===== src/rtl/aidc_lite_pkg.sv =====
// aidc_lite_pkg: shared AHB encodings and read-engine state type for AIDC-Lite.
package aidc_lite_pkg;
    localparam logic [1:0] HTRANS_IDLE   = 2'b00;
    localparam logic [1:0] HTRANS_NONSEQ = 2'b10;
    localparam logic [1:0] HTRANS_SEQ    = 2'b11;
    localparam logic [2:0] HBURST_INCR4  = 3'b011;
    localparam logic [2:0] HSIZE_WORD    = 3'b010;
    localparam int BURST_BYTES = 16;
    typedef enum logic [2:0] {S_IDLE, S_WAIT, S_ADDR, S_DATA, S_DONE} rd_state_t;
endpackage


===== src/rtl/aidc_lite_sync_fifo.sv =====
// aidc_lite_sync_fifo: single-clock FIFO exposing its occupancy; pop on empty is ignored.
module aidc_lite_sync_fifo #(
    parameter int DATA_W = 32,
    parameter int DEPTH  = 8
) (
    input  logic                     clk,
    input  logic                     rst_n,
    input  logic                     push_i,
    input  logic [DATA_W-1:0]        data_i,
    input  logic                     pop_i,
    output logic [DATA_W-1:0]        data_o,
    output logic [$clog2(DEPTH):0]   count_o
);
    localparam int AW = $clog2(DEPTH);
    logic [DATA_W-1:0] mem_q [DEPTH];
    logic [AW-1:0] wptr_q, wptr_d, rptr_q, rptr_d;
    logic [AW:0] cnt_q, cnt_d;
    logic pop;

    always_comb begin
        pop    = pop_i && cnt_q != '0;
        wptr_d = push_i ? wptr_q + 1'b1 : wptr_q;
        rptr_d = pop ? rptr_q + 1'b1 : rptr_q;
        cnt_d  = cnt_q + (AW+1)'(push_i) - (AW+1)'(pop);
    end

    always_ff @(posedge clk or negedge rst_n) begin
        if (!rst_n) begin
            wptr_q <= '0;
            rptr_q <= '0;
            cnt_q  <= '0;
        end else begin
            wptr_q <= wptr_d;
            rptr_q <= rptr_d;
            cnt_q  <= cnt_d;
        end
    end

    always_ff @(posedge clk) begin
        if (push_i) mem_q[wptr_q] <= data_i;
    end

    assign data_o  = cnt_q != '0 ? mem_q[rptr_q] : '0;
    assign count_o = cnt_q;
endmodule


===== src/rtl/aidc_lite_ahb_rd_engine.sv =====
// aidc_lite_ahb_rd_engine: AHB INCR4 source fetch feeding the compressor through a FIFO.
// Define AIDC_LITE_RD_STALL_CNT_EN to add the saturating hready-low stall counter.
module aidc_lite_ahb_rd_engine
    import aidc_lite_pkg::*;
#(
    parameter int ADDR_W     = 32,
    parameter int DATA_W     = 32,
    parameter int BURST_LEN  = 4,
    parameter int FIFO_DEPTH = 8
) (
    input  logic              clk,
    input  logic              rst_n,
    input  logic              start_i,
    input  logic [ADDR_W-1:0] src_addr_i,
    input  logic [31:0]       byte_len_i,
    output logic              busy_o,
    output logic              done_o,
    output logic              err_o,
    output logic [ADDR_W-1:0] haddr_o,
    output logic [1:0]        htrans_o,
    output logic              hwrite_o,
    output logic [2:0]        hsize_o,
    output logic [2:0]        hburst_o,
    input  logic              hready_i,
    input  logic              hresp_i,
    input  logic [DATA_W-1:0] hrdata_i,
    output logic              rd_valid_o,
    output logic [DATA_W-1:0] rd_data_o,
    input  logic              rd_ready_i,
    output logic [31:0]       stall_cnt_o
);
    localparam int CW = $clog2(FIFO_DEPTH) + 1;
    localparam int BW = $clog2(BURST_LEN);

    rd_state_t state_q, state_d;
    logic [ADDR_W-1:0] addr_q, addr_d;
    logic [29:0] beats_q, beats_d;
    logic [BW-1:0] abeat_q, abeat_d;
    logic dvalid_q, dvalid_d, err_q, err_d;
    logic start_ok, acc, hit_err, push, room;
    logic [CW-1:0] fifo_cnt;
    logic unused_bits;

    assign unused_bits = ^{byte_len_i[3:0], src_addr_i[3:0]};
    // Outstanding beats are always zero in S_WAIT, so occupancy alone sizes the reservation.
    assign room    = int'(fifo_cnt) + BURST_LEN <= FIFO_DEPTH;
    assign hit_err = dvalid_q && hresp_i;
    assign push    = dvalid_q && hready_i && !hresp_i;

    always_comb begin
        state_d  = state_q;
        addr_d   = addr_q;
        beats_d  = beats_q;
        abeat_d  = abeat_q;
        err_d    = err_q;
        start_ok = 1'b0;
        htrans_o = HTRANS_IDLE;
        hburst_o = 3'b000;
        case (state_q)
            S_IDLE: if (start_i) begin
                start_ok = 1'b1;
                state_d  = S_WAIT;
                addr_d   = {src_addr_i[ADDR_W-1:4], 4'h0};
                beats_d  = {byte_len_i[31:4], 2'b00};
                err_d    = 1'b0;
            end
            S_WAIT: if (beats_q == '0) state_d = S_DONE;
                    else if (room) begin
                        state_d = S_ADDR;
                        abeat_d = '0;
                    end
            S_ADDR: begin
                hburst_o = HBURST_INCR4;
                // First ERROR cycle must cancel the pending address phase.
                htrans_o = hit_err ? HTRANS_IDLE : (abeat_q == '0 ? HTRANS_NONSEQ : HTRANS_SEQ);
            end
            S_DATA: if (dvalid_q && hready_i) state_d = S_WAIT;
            S_DONE: if (fifo_cnt == '0) state_d = S_IDLE;
            default: state_d = S_IDLE;
        endcase
        acc = htrans_o != HTRANS_IDLE && hready_i;
        if (acc) begin
            addr_d  = addr_q + ADDR_W'(DATA_W/8);
            abeat_d = abeat_q + 1'b1;
            if (abeat_q == BW'(BURST_LEN-1)) begin
                state_d = S_DATA;
                beats_d = beats_q - 30'(BURST_LEN);
            end
        end
        if (hit_err) begin
            err_d   = 1'b1;
            state_d = S_DONE;
        end
        dvalid_d = hit_err ? 1'b0 : (hready_i ? acc : dvalid_q);
    end

    always_ff @(posedge clk or negedge rst_n) begin
        if (!rst_n) begin
            state_q  <= S_IDLE;
            addr_q   <= '0;
            beats_q  <= '0;
            abeat_q  <= '0;
            dvalid_q <= 1'b0;
            err_q    <= 1'b0;
        end else begin
            state_q  <= state_d;
            addr_q   <= addr_d;
            beats_q  <= beats_d;
            abeat_q  <= abeat_d;
            dvalid_q <= dvalid_d;
            err_q    <= err_d;
        end
    end

    aidc_lite_sync_fifo #(.DATA_W(DATA_W), .DEPTH(FIFO_DEPTH)) u_fifo (
        .clk     (clk),
        .rst_n   (rst_n),
        .push_i  (push),
        .data_i  (hrdata_i),
        .pop_i   (rd_ready_i),
        .data_o  (rd_data_o),
        .count_o (fifo_cnt)
    );

    assign rd_valid_o = fifo_cnt != '0;
    assign done_o     = state_q == S_DONE && fifo_cnt == '0;
    assign busy_o     = state_q != S_IDLE;
    assign err_o      = err_q;
    assign haddr_o    = addr_q;
    assign hwrite_o   = 1'b0;
    assign hsize_o    = HSIZE_WORD;

`ifdef AIDC_LITE_RD_STALL_CNT_EN
    logic [31:0] stall_q, stall_d;
    always_comb begin
        stall_d = stall_q;
        if (start_ok) stall_d = '0;
        else if (busy_o && !hready_i && stall_q != '1) stall_d = stall_q + 32'd1;
    end
    always_ff @(posedge clk or negedge rst_n) begin
        if (!rst_n) stall_q <= '0;
        else stall_q <= stall_d;
    end
    assign stall_cnt_o = stall_q;
`else
    assign stall_cnt_o = '0;
`endif
endmodule

===== config.mk =====
export PLATFORM = asap7
export DESIGN_NAME = aidc_lite_ahb_rd_engine
export DESIGN_NICKNAME = d
export VERILOG_FILES = /design/src/rtl/aidc_lite_pkg.sv /design/src/rtl/aidc_lite_sync_fifo.sv /design/src/rtl/aidc_lite_ahb_rd_engine.sv
export SDC_FILE = /design/constraint.sdc
export NUM_CORES = 1
export LEC_CHECK = 0
export BUFFER_PORTS_ARGS = -buffer_cell BUFx2_ASAP7_75t_R
export CAP_MARGIN = 30
export CORE_AREA = 1 1 34.7 26.5
export CORNER = TC
export DETAILED_ROUTE_END_ITERATION = 10
export DIE_AREA = 0 0 35.7 27.5
export PLACE_DENSITY = 0.56
export SYNTH_ARGS = -nofsm -noshare
export SYNTH_HDL_FRONTEND = slang
export SYNTH_HIERARCHICAL = 1
export SYNTH_MINIMUM_KEEP_SIZE = 0
export SYNTH_SLANG_ARGS = --single-unit
export TNS_END_PERCENT = 10

===== constraint.sdc =====
# times in ps, capacitances in fF
create_clock -name clk -period 980 [get_ports clk]
set_input_delay 98 -clock clk [delete_from_list [all_inputs] [get_ports clk]]
set_output_delay 98 -clock clk [all_outputs]
set_load 3 [all_outputs]

==> flow_summary.toml, run 1 <==
[run_status]
run_status = "complete, no violations"

[placement]
placement.io_buffers = 163
gp_congestion = 0.552
dp_hpwl_mm = 3.66
place.detailed.instances = 2224
placedInstanceArea_um2 = 252

[power_and_ir_drop]
pwr_density_cell_nw_per_um2 = 7910
total_power_mw = 2.07
pwr-share-comb_pct = 44.5
switch_share_pct = 36.6
clock_power_share_pct = 15.0
maximum_vdd_ir_drop_v = 0.00273
power.internal_mw = 1.31
seq_power_share_pct = 40.5
static-leakage-power_nw = 211
net_switching_uw = 757

[sta]
final-setup-viol-count = 0
timing.final.max_slew_violations = 0
grt_setup_unrepaired = "no"
clock_skew_ps = 9.62
final_period_minus_worst_setup_slack_ps = 621
worst_pin_slew_ps = 252
fin_worst_hold_slack_ps = 17.7
slew_headroom_pct = 21.3
hold_violations = 0
final_min_period_over_clock_period_pct = 63.4
fin_setup_tns_ps = 0
max_clock_freq_ghz = 1.61

[synth]
synth.most_common_cell = "AO21x1_ASAP7_75t_R"
dominantRegCellSynth = "DFFHQNx1_ASAP7_75t_R"
post-synth-top-area-fraction_pct = 30.6
post_synth_inst_count = 1869
syn_area_um2 = 244
commonest_cells_post_synth = "365 x AO21x1_ASAP7_75t_R, 256 x DFFHQNx1_ASAP7_75t_R, 245 x NOR2x1_ASAP7_75t_R, 142 x INVx1_ASAP7_75t_R, 106 x BUFx2_ASAP7_75t_R"
syn_area_per_cell_um2 = 0.131
yosys-top-cells-area = "DFFHQNx1_ASAP7_75t_R 31%, AO21x1_ASAP7_75t_R 13%, DFFASRHQNx1_ASAP7_75t_R 12%, NOR2x1_ASAP7_75t_R 8.8%, OA211x2_ASAP7_75t_R 3.5%"
synth_adder_area_share_pct = 0.0836
synth_comb_area_leader = "simple AND/OR/NAND/NOR gates"
postSynthRegisterBits = 333
post_synthesis_share_of_cell_area_spent_on_xor_and_xnor_gates_pct = 0.525
ys_async_sr_fraction_pct = 23.1
post-synth-top-area-cell = "DFFHQNx1_ASAP7_75t_R"
synth_simple_gate_area_share_pct = 24.1
complex_gate_fraction_of_the_synthesized_area_pct = 22.9
synthesis.yosys.warnings = 33
netlist-cell-type-count = 45
synth_sequential_area_ratio_pct = 42.5

[clock_tree]
cts_hold_buffers = 0
cts_resized = 0
clock_root_buffer_master = "BUFx8_ASAP7_75t_R"
postCtsSetupRepairBufs = 0
htreeDepth = 1
clock_sinks = 333
cts_tree = "built"
max-clock-path-buffers = 3
clock_latency_of_the_later_clocked_register_in_the_worst_skew_pair_ps = 93
clk_pin_slew_ps = 18
cts_inserted_buffers = 20

[drt]
detail_route.drc_violations = 0
post_dr_vias_cell = 7.59
postRouteWirelength_mm = 5.81
avgRoutedWirePerCell_um = 2.57
detailedRoute.firstPassIterationCount = 4
detail-route-antenna-nets = 0
detailedRoute.firstIterationViolations = 363
vias = 17200

[min_path]
hold_class = "input pin to asynchronous set/reset pin"

[global_route]
grt_first_pass_wirelength_mm = 8.73
track_usage_pct = 6.88
globalRoute.totalOverflow = 0
grt_pass1_vias = 15800
grt_max_degree = 109

[cells_and_area]
regArea_um2 = 104
final-instance-count-excl-fill = 2261
fillCellCount = 3786
final_design_area_no_fill_um2 = 261
antenna_cells = 0
area_delta_synth_final_pct = 6.86
multiInputGateArea_um2 = 116
share_of_final_layout_standard_cells_stronger_than_drive_strength_1_pct = 22.2
final_net_count = 2114

[floorplan]
std_cell_rows = 94
core_um2 = 854
initial_utilization_pct = 28.6
ioPinCount = 211
floorplan.die.width_um = 35.7
die_h_um = 27.5
die_area_um2 = 982

[critical_path]
worst_ep_required_time_ps = 882
critical_path_class = "register to output port"
timing.critical_path.from_type = "register"
worst_path_arrival_time_ps = 523
critical_path.max_fanout = 66
worst_setup_path_end_kind = "output port"

[job]
number_of_max_cap_violations = 0
logic make-up (layout without fill, tap and decap cells):
family / after synthesis / in the layout
flip-flops: 333 / 333
other: 3 / 116
buffers and inverters: 320 / 363
adder cells (fa/ha/maj): 1 / 1
XOR/XNOR: 8 / 8
AND/OR/NAND/NOR: 652 / 652
AO/OA/AOI/OAI: 552 / 552
cell usage in the layout (no fill, tap or decap), types with 10 or more instances in the layout:
master	netlist	final
AND2x2_ASAP7_75t_R	84	84
AND3x1_ASAP7_75t_R	64	64
AND3x2_ASAP7_75t_R	31	31
AND4x1_ASAP7_75t_R	27	27
AO21x1_ASAP7_75t_R	365	365
AO221x1_ASAP7_75t_R	15	15
AO32x1_ASAP7_75t_R	18	18
AOI22x1_ASAP7_75t_R	35	35
BUFx16f_ASAP7_75t_R	0	18
BUFx2_ASAP7_75t_R	106	167
BUFx3_ASAP7_75t_R	24	14
DFFASRHQNx1_ASAP7_75t_R	77	77
DFFHQNx1_ASAP7_75t_R	256	256
INVx1_ASAP7_75t_R	142	142
NAND2x1_ASAP7_75t_R	89	89
NOR2x1_ASAP7_75t_R	245	245
OA211x2_ASAP7_75t_R	73	73
OA21x2_ASAP7_75t_R	11	11
OAI21x1_ASAP7_75t_R	11	11
OR2x2_ASAP7_75t_R	10	10
OR3x1_ASAP7_75t_R	70	70
OR4x1_ASAP7_75t_R	16	16
TIEHIx1_ASAP7_75t_R	2	78
TIELOx1_ASAP7_75t_R	1	38
metal layers:
| layer | wire (um) | vias up | track usage [%] |
|---|---|---|---|
| M4 | 461 | 180 | 1.58 |
| M2 | 2630 | 9539 | 18.2 |
| M5 | 188 | 0 | 1.39 |
| M3 | 2540 | 940 | 12.5 |
| M7 | 0 | - | 0 |
| M6 | 0 | 0 | 0 |
| M1 | - | 6513 | - |
stage by stage:
stage	worst slack, ps	util (%)
6_report	359	30.6
5_1_grt	342	30.6
4_1_cts	364	30.5
3_5_place_dp	467	29.6
3_3_place_gp	464	29.5
2_1_floorplan	653	-
cell type report:
type	instances	area share, %
repair buffers	181	5.47
multi-input cells	1213	44.6
well taps	236	2.64
inverters	146	2.48
clock buffers	29	2.86
clock inverters	7	0.240
flip-flops and latches	333	39.8
tie cells	116	1.94
critical path, stage by stage, from the launching register on:
cell and delay (ps):
DFFASRHQNx1_ASAP7_75t_R 138, BUFx3_ASAP7_75t_R 79, AND2x2_ASAP7_75t_R 60, AO21x1_ASAP7_75t_R 25, AOI22x1_ASAP7_75t_R 15, AND3x2_ASAP7_75t_R 34, BUFx2_ASAP7_75t_R 25
power groups by stage:
stage | registers [mW] | clock network, mW | logic, mW
2_1_floorplan | 0.821 | 0 | 0.800
5_1_grt | 0.846 | 0.326 | 0.965
3_3_place_gp | 0.846 | 0 | 0.912
6_report | 0.836 | 0.310 | 0.920
4_1_cts | 0.836 | 0.316 | 0.923
3_5_place_dp | 0.849 | 0 | 0.919
sequential cells by signal (all words and copies together), names as in the netlist:
name / cells
u_fifo/mem_q: 256
beats_q: 30
haddr_o: 30
u_fifo/count_o: 4
state_q: 3
u_fifo/rptr_q: 3
u_fifo/wptr_q: 3
abeat_q: 2
dvalid_q: 1
err_o: 1
worst paths after layout:
| kind | endpoint | startpoint | slack, ps | depth (start not counted) |
|---|---|---|---|---|
| max | rd_data_o[10] | u_fifo/rptr_q[0]$_DFFE_PN0P_ | 359 | 6 |
| min | haddr_o[21]$_DFFE_PN0P_ | rst_n | 18 | 1 |
| max reg2reg | u_fifo/mem_q[1][5]$_DFFE_PP_ | dvalid_q$_DFFE_PN0P_ | 493 | 6 |
| min reg2reg | beats_q[0]$_DFFE_PN0P_ | beats_q[0]$_DFFE_PN0P_ | 60 | 1 |
| max in group asynchronous | beats_q[10]$_DFFE_PN0P_ | rst_n | 815 | 2 |
| min in group clk | beats_q[23]$_DFFE_PN0P_ | byte_len_i[25] | 26 | 3 |
No activity file was read; power rests on OpenSTA's default activity.
==> run 2: changes to the inputs <==
ABC_AREA = 1   (was default)
CORE_AREA = 1 1 35.3 27   (was 1 1 34.7 26.5)
DIE_AREA = 0 0 36.3 28   (was 0 0 35.7 27.5)
clock period = 590 ps   (was 980 ps; I/O delays follow)
==> run 2 against run 1 <==
  * Sequential power increased by 50%
  * Clock power is 77% higher
  * Final cell count increased by 11%
  * Non-clock buffer count up 115
  * Total power is 64% higher
  * Global-route usage fell by 0.20 points
  * Worst hold slack got worse by 9.7 ps
  * Count of clock-buffer cells in the layout is 1 higher
  * Clock skew up 0.33 ps
  * Register-to-register slack got worse by 320 ps
  * Utilization grew 1.4 points
  * Largest power group unchanged
  * Highest routed layer unchanged
==> flow_summary.toml, run 2 <==
[placement]
dp_hpwl_mm = 3.71
placement.io_buffers = 163
place.detailed.instances = 2370
gp_congestion = 0.536
dp_slack_ps = 172

[critical_path]
worst_setup_path_end_kind = "output port"
critical_path.max_fanout = 18
r2r_cells = 9
worst_ep_required_time_ps = 531
crit_path_start = "u_fifo/rptr_q[1]$_DFFE_PN0P_"
critical_path_buf_inv_count = 2
path_delay_family = "buffers and inverters"
timing.critical_path.depth = 6
timing.critical_path.cells = "NOR2x1 -> BUFx3 -> AOI221x1 -> AOI21x1 -> OA21x2 -> BUFx2"
termination_of_the_worst_setup_path = "rd_data_o[10]"
reg2reg_from = "dvalid_q$_DFFE_PN0P_"
r2r-end = "u_fifo/mem_q[7][27]$_DFFE_PP_"
worst_path_arrival_time_ps = 437
timing.critical_path.from_type = "register"
slack_of_the_worst_reg_to_reg_path_ps = 174
slowest_stage = "NOR2x1_ASAP7_75t_R"
critical_path_class = "register to output port"
worst_path_largest_cell_delay_ps = 89

[sta]
timing.final.max_slew_violations = 0
layout_setup_ws_ps = 94.1
grt_setup_unrepaired = "no"
final-setup-viol-count = 0
slew_headroom_pct = 33.8
worst_pin_slew_ps = 212
clock_skew_ps = 9.94
final_min_period_over_clock_period_pct = 84.0
final_period_minus_worst_setup_slack_ps = 496
hold_violations = 0
fin_worst_hold_slack_ps = 8.00
max_clock_freq_ghz = 2.02
fin_setup_tns_ps = 0

[clock_tree]
clk_pin_slew_ps = 17
cts_hold_buffers = 106
clock_root_buffer_master = "BUFx8_ASAP7_75t_R"
max-clock-path-buffers = 3
clock_latency_of_the_later_clocked_register_in_the_worst_skew_pair_ps = 94
cts_tree = "built"
cts_resized = 0
htreeDepth = 1
clock_sinks = 333
postCtsSetupRepairBufs = 0
cts_inserted_buffers = 20

[cells_and_area]
antenna_cells = 0
max_ffs_per_register = 256
final_net_count = 2360
layout.cells.most_common = "AO21x1_ASAP7_75t_R"
layout.cells.most_common_list = "342 x AO21x1_ASAP7_75t_R, 271 x BUFx2_ASAP7_75t_R, 269 x NOR2x1_ASAP7_75t_R"
largest_register = "u_fifo/mem_q"
final-instance-count-excl-fill = 2512
multiInputGateArea_um2 = 125
regArea_um2 = 104
final_core_utilization_pct = 32.0
area_delta_synth_final_pct = 12.1
fillCellCount = 4041
share_of_final_layout_standard_cells_stronger_than_drive_strength_1_pct = 24.1

[synth]
commonest_cells_post_synth = "342 x AO21x1_ASAP7_75t_R, 269 x NOR2x1_ASAP7_75t_R, 256 x DFFHQNx1_ASAP7_75t_R, 241 x INVx1_ASAP7_75t_R, 158 x NAND2x1_ASAP7_75t_R"
yosys-top-cells-area = "DFFHQNx1_ASAP7_75t_R 29%, AO21x1_ASAP7_75t_R 12%, DFFASRHQNx1_ASAP7_75t_R 12%, NOR2x1_ASAP7_75t_R 9.3%, NAND2x1_ASAP7_75t_R 5.5%"
postSynthRegisterBits = 333
post-synth-top-area-fraction_pct = 29.4
synth_sequential_area_ratio_pct = 41.0
dominantRegCellSynth = "DFFHQNx1_ASAP7_75t_R"
post_synth_inst_count = 1986
syn_area_um2 = 253
post-synth-top-area-cell = "DFFHQNx1_ASAP7_75t_R"
synthesis.yosys.warnings = 33
syn_area_per_cell_um2 = 0.128
synth.most_common_cell = "AO21x1_ASAP7_75t_R"
netlist-cell-type-count = 41
ys_async_sr_fraction_pct = 23.1

[drt]
avgRoutedWirePerCell_um = 2.29
post_dr_vias_cell = 7.06
detailedRoute.firstPassIterationCount = 4
detail-route-antenna-nets = 0
detail_route.wirelength.m2_mm = 2.59
postRouteWirelength_mm = 5.76
detail_route.drc_violations = 0
vias = 17700
dr_wl_m4_um = 390
dr_wl_m3_mm = 2.57
detailedRoute.firstIterationViolations = 283

[power_and_ir_drop]
maximum_vdd_ir_drop_v = 0.00362
pwr_density_cell_nw_per_um2 = 11900
static-leakage-power_nw = 225

[floorplan]
floorplan.die.width_um = 36.3
initial_utilization_pct = 28.6
ioPinCount = 211
std_cell_rows = 96
die_h_um = 28
die_area_um2 = 1020
core_um2 = 887

[min_path]
hold-path-cell-count = 4
hold_class = "input pin to register"

[job]
number_of_max_cap_violations = 0

[global_route]
grt_first_pass_wirelength_mm = 8.83
globalRoute.totalOverflow = 0
grt_max_degree = 78
track_usage_pct = 6.68
grt_pass1_vias = 16800

[run_status]
run_status = "complete, no violations"
run 2: cell count changes after synthesis, sizes merged, moves of 33 or more:
cell,change
AND2,-66
AND3,-58
AOI21,+63
AOI221,+46
INV,+100
NAND2,+76
NOR2,+33
OA21,+88
OA211,-72
OAI21,+33
OR3,-53
run 2: routing by layer:
layer | up-vias | track usage [%] | part of all wire, %
M1 | 6885 | - | -
M2 | 9886 | 17.1 | 45
M3 | 796 | 12.6 | 45
M4 | 177 | 1.45 | 6.8
M5 | 0 | 1.51 | 3.5
M6 | 0 | 0 | 0
M7 | - | 0 | 0
run 2: worst min path at each step:
stage / startpoint / endpoint
6_report: byte_len_i[9] / beats_q[7]$_DFFE_PN0P_
5_1_grt: byte_len_i[14] / beats_q[12]$_DFFE_PN0P_
4_1_cts: byte_len_i[14] / beats_q[12]$_DFFE_PN0P_
3_5_place_dp: beats_q[0]$_DFFE_PN0P_ / beats_q[0]$_DFFE_PN0P_
2_1_floorplan: rst_n / abeat_q[0]$_DFFE_PN0P_
3_3_place_gp: beats_q[0]$_DFFE_PN0P_ / beats_q[0]$_DFFE_PN0P_
run 2: layout make-up:
class | instances | share of cell area (%)
Multi-Input combinational cell | 1244 | 44.0
Sequential cell | 333 | 36.5
Timing Repair Buffer | 296 | 8.06
Inverter | 246 | 3.83
Clock buffer | 30 | 2.80
Tap cell | 241 | 2.47
Tie cell | 116 | 1.79
Clock inverter | 6 | 0.482
run 2: stage by stage:
step	total power [mW]	instance area (um^2)
after floorplan	2.56	258
after global placement	2.83	267
after detailed placement	2.85	267
after CTS	3.40	284
after global routing	3.51	284
final	3.38	284
run 2: kinds of logic after synthesis:
family                   share of synthesized area, %
AND/OR/NAND/NOR                                  19.7
buffers and inverters                            9.64
AO/OA/AOI/OAI                                    28.3
other                                          0.0518
adder cells (fa/ha/maj)                        0.0805
flip-flops                                       41.0
XOR/XNOR                                         1.27
run 2: power breakdown:
| group | total (mW) | internal, mW | switching [mW] |
|---|---|---|---|
| registers | 1.25 | 1.05 | 0.192 |
| logic | 1.59 | 0.719 | 0.869 |
| clock network | 0.548 | 0.292 | 0.257 |
| total | 3.38 | 2.07 | 1.32 |
run 2: worst reg2reg max path: cells and delay by family (launching register included):
family	cells	stage delay (ps)
DFF	1	77
AOI/OAI and AO/OA	1	28
buffers and inverters	3	108
and+or+nand+nor	5	193
==> run 3: changes to the inputs <==
PLACE_DENSITY = 0.57   (was 0.56)
clock period = 444 ps   (was 590 ps; I/O delays follow)
==> run 3 against run 2 <==
  * Final cell count increased by 3.5%
  * Global-route usage grew 0.12 points
  * Via count rose by 2.5%
  * Largest cell class unchanged
==> flow_summary.toml, run 3 (synthesized netlist as in run 2, its figures left out) <==
[cells_and_area]
layout.cells.most_common = "BUFx2_ASAP7_75t_R"
largest_register = "u_fifo/mem_q"
area_delta_synth_final_pct = 14.9
final_net_count = 2448
fillCellCount = 4028
antenna_cells = 0
regArea_um2 = 104
max_ffs_per_register = 256
multiInputGateArea_um2 = 125
share_of_final_layout_standard_cells_stronger_than_drive_strength_1_pct = 27.0
layout.cells.most_common_list = "351 x BUFx2_ASAP7_75t_R, 342 x AO21x1_ASAP7_75t_R, 268 x NOR2x1_ASAP7_75t_R"

[critical_path]
timing.critical_path.cells = "INVx2 -> NOR2x1 -> BUFx3 -> AO21x1 -> AO21x1 -> OA21x2 -> BUFx2"
critical-path-top-cell-by-count = "AO21x1_ASAP7_75t_R"
timing.critical_path.from_type = "register"
slowest_stage = "DFFASRHQNx1_ASAP7_75t_R"
worst_path_largest_cell_delay_ps = 74
worst_setup_path_end_kind = "output port"
path_delay_family = "buffers and inverters"
worst_ep_required_time_ps = 400
critical_path_class = "register to output port"
timing.critical_path.depth = 7
critical_path_buf_inv_count = 3
critical_path.max_fanout = 30
worst_path_arrival_time_ps = 379
r2r_cells = 9

[drt]
postRouteWirelength_mm = 5.84
post_dr_vias_cell = 7.00
detail_route.drc_violations = 0
avgRoutedWirePerCell_um = 2.25
detailedRoute.firstPassIterationCount = 4
detail-route-antenna-nets = 0
vias = 18200
detailedRoute.firstIterationViolations = 393

[sta]
slew_headroom_pct = 29.1
clock_skew_ps = 9.11
grt_setup_unrepaired = "yes"
timing.final.max_slew_violations = 0
final-setup-viol-count = 0
final_period_minus_worst_setup_slack_ps = 424
fin_setup_tns_ps = 0
layout_setup_ws_ps = 20.2
worst_pin_slew_ps = 227
hold_violations = 0
max_clock_freq_ghz = 2.36
final_min_period_over_clock_period_pct = 95.4

[power_and_ir_drop]
maximum_vdd_ir_drop_v = 0.00507
static-leakage-power_nw = 233
total_power_mw = 4.52
pwr_density_cell_nw_per_um2 = 15500

[clock_tree]
cts_tree = "built"
clk_pin_slew_ps = 18
clock_latency_of_the_later_clocked_register_in_the_worst_skew_pair_ps = 94
max-clock-path-buffers = 3
cts_inserted_buffers = 21
clock_root_buffer_master = "BUFx8_ASAP7_75t_R"
htreeDepth = 1
clock_sinks = 333

[min_path]
hold_class = "input pin to register"
hold-path-cell-count = 4

[floorplan]
core_um2 = 887
floorplan.die.width_um = 36.3
ioPinCount = 211
die_h_um = 28
std_cell_rows = 96
die_area_um2 = 1020
initial_utilization_pct = 28.6

[placement]
dp_slack_ps = 59.8
gp_congestion = 0.544
placement.io_buffers = 163
dp_hpwl_mm = 3.72

[global_route]
grt_first_pass_wirelength_mm = 9.01
globalRoute.totalOverflow = 0
grt_max_degree = 65
track_usage_pct = 6.79
grt_pass1_vias = 17100

[job]
number_of_max_cap_violations = 0

[run_status]
run_status = "complete, no violations"
-- run 3: final cells by class --
| class | instances | share of cell area [%] |
|---|---|---|
| clock buffers | 30 | 2.74 |
| flip-flops and latches | 333 | 35.7 |
| well taps | 241 | 2.41 |
| tie cells | 116 | 1.74 |
| clock inverters | 7 | 0.571 |
| inverters | 246 | 3.75 |
| multi-input cells | 1244 | 43.0 |
| repair buffers | 383 | 10.1 |
-- run 3: path summary, 6_finish.rpt --
kind	startpoint	to	slack, ps
worst max register to register	state_q[2]$_DFF_PN0_	beats_q[29]$_DFFE_PN0P_	57
worst min register to register	beats_q[0]$_DFFE_PN0P_	beats_q[0]$_DFFE_PN0P_	59
min in group asynchronous	rst_n	haddr_o[28]$_DFFE_PN0P_	19
worst min-delay path	src_addr_i[13]	haddr_o[13]$_DFFE_PN0P_	7
max in group asynchronous	rst_n	beats_q[22]$_DFFE_PN0P_	291
worst max-delay path	u_fifo/rptr_q[0]$_DFFE_PN0P_	rd_data_o[16]	20
-- run 3: stage by stage --
step	cells	util (%)	hold WS (ps)	area [um^2]
6_report	2600	32.8	6.66	291
5_1_grt	2600	32.8	0.524	291
4_1_cts	2598	32.8	0.360	291
3_5_place_dp	2374	30.1	59.6	268
3_3_place_gp	2374	30.1	59.6	268
2_1_floorplan	2099	-	23.2	258
-- run 3: worst min-delay path, stage by stage --
cell	delay, ps
BUFx2_ASAP7_75t_R	15
BUFx2_ASAP7_75t_R	18
AO21x1_ASAP7_75t_R	19
AO22x1_ASAP7_75t_R	19
-- run 3: timing repair --
item                                    in CTS  in global routing
endpoints found under the hold margin      330                  0
hold buffers                               187                  0
endpoints found under the setup margin      20                 22
cloned                                       0                  0
gates resized for setup                      2                  4
setup buffers                                0                  2
-- run 3: report_power, final --
group | total [mW] | internal (mW) | switching [mW] | leakage [nW]
clock network | 0.730 | 0.388 | 0.342 | 13.5
registers | 1.66 | 1.40 | 0.256 | 69.2
logic | 2.14 | 0.973 | 1.16 | 150
-- run 3: per-layer routing --
layer | GRT usage, % | wire (um)
M2 | 17.6 | 2540
M3 | 12.8 | 2590
M6 | 0 | 0
M4 | 1.32 | 490
M5 | 1.58 | 219
M7 | 0 | 0
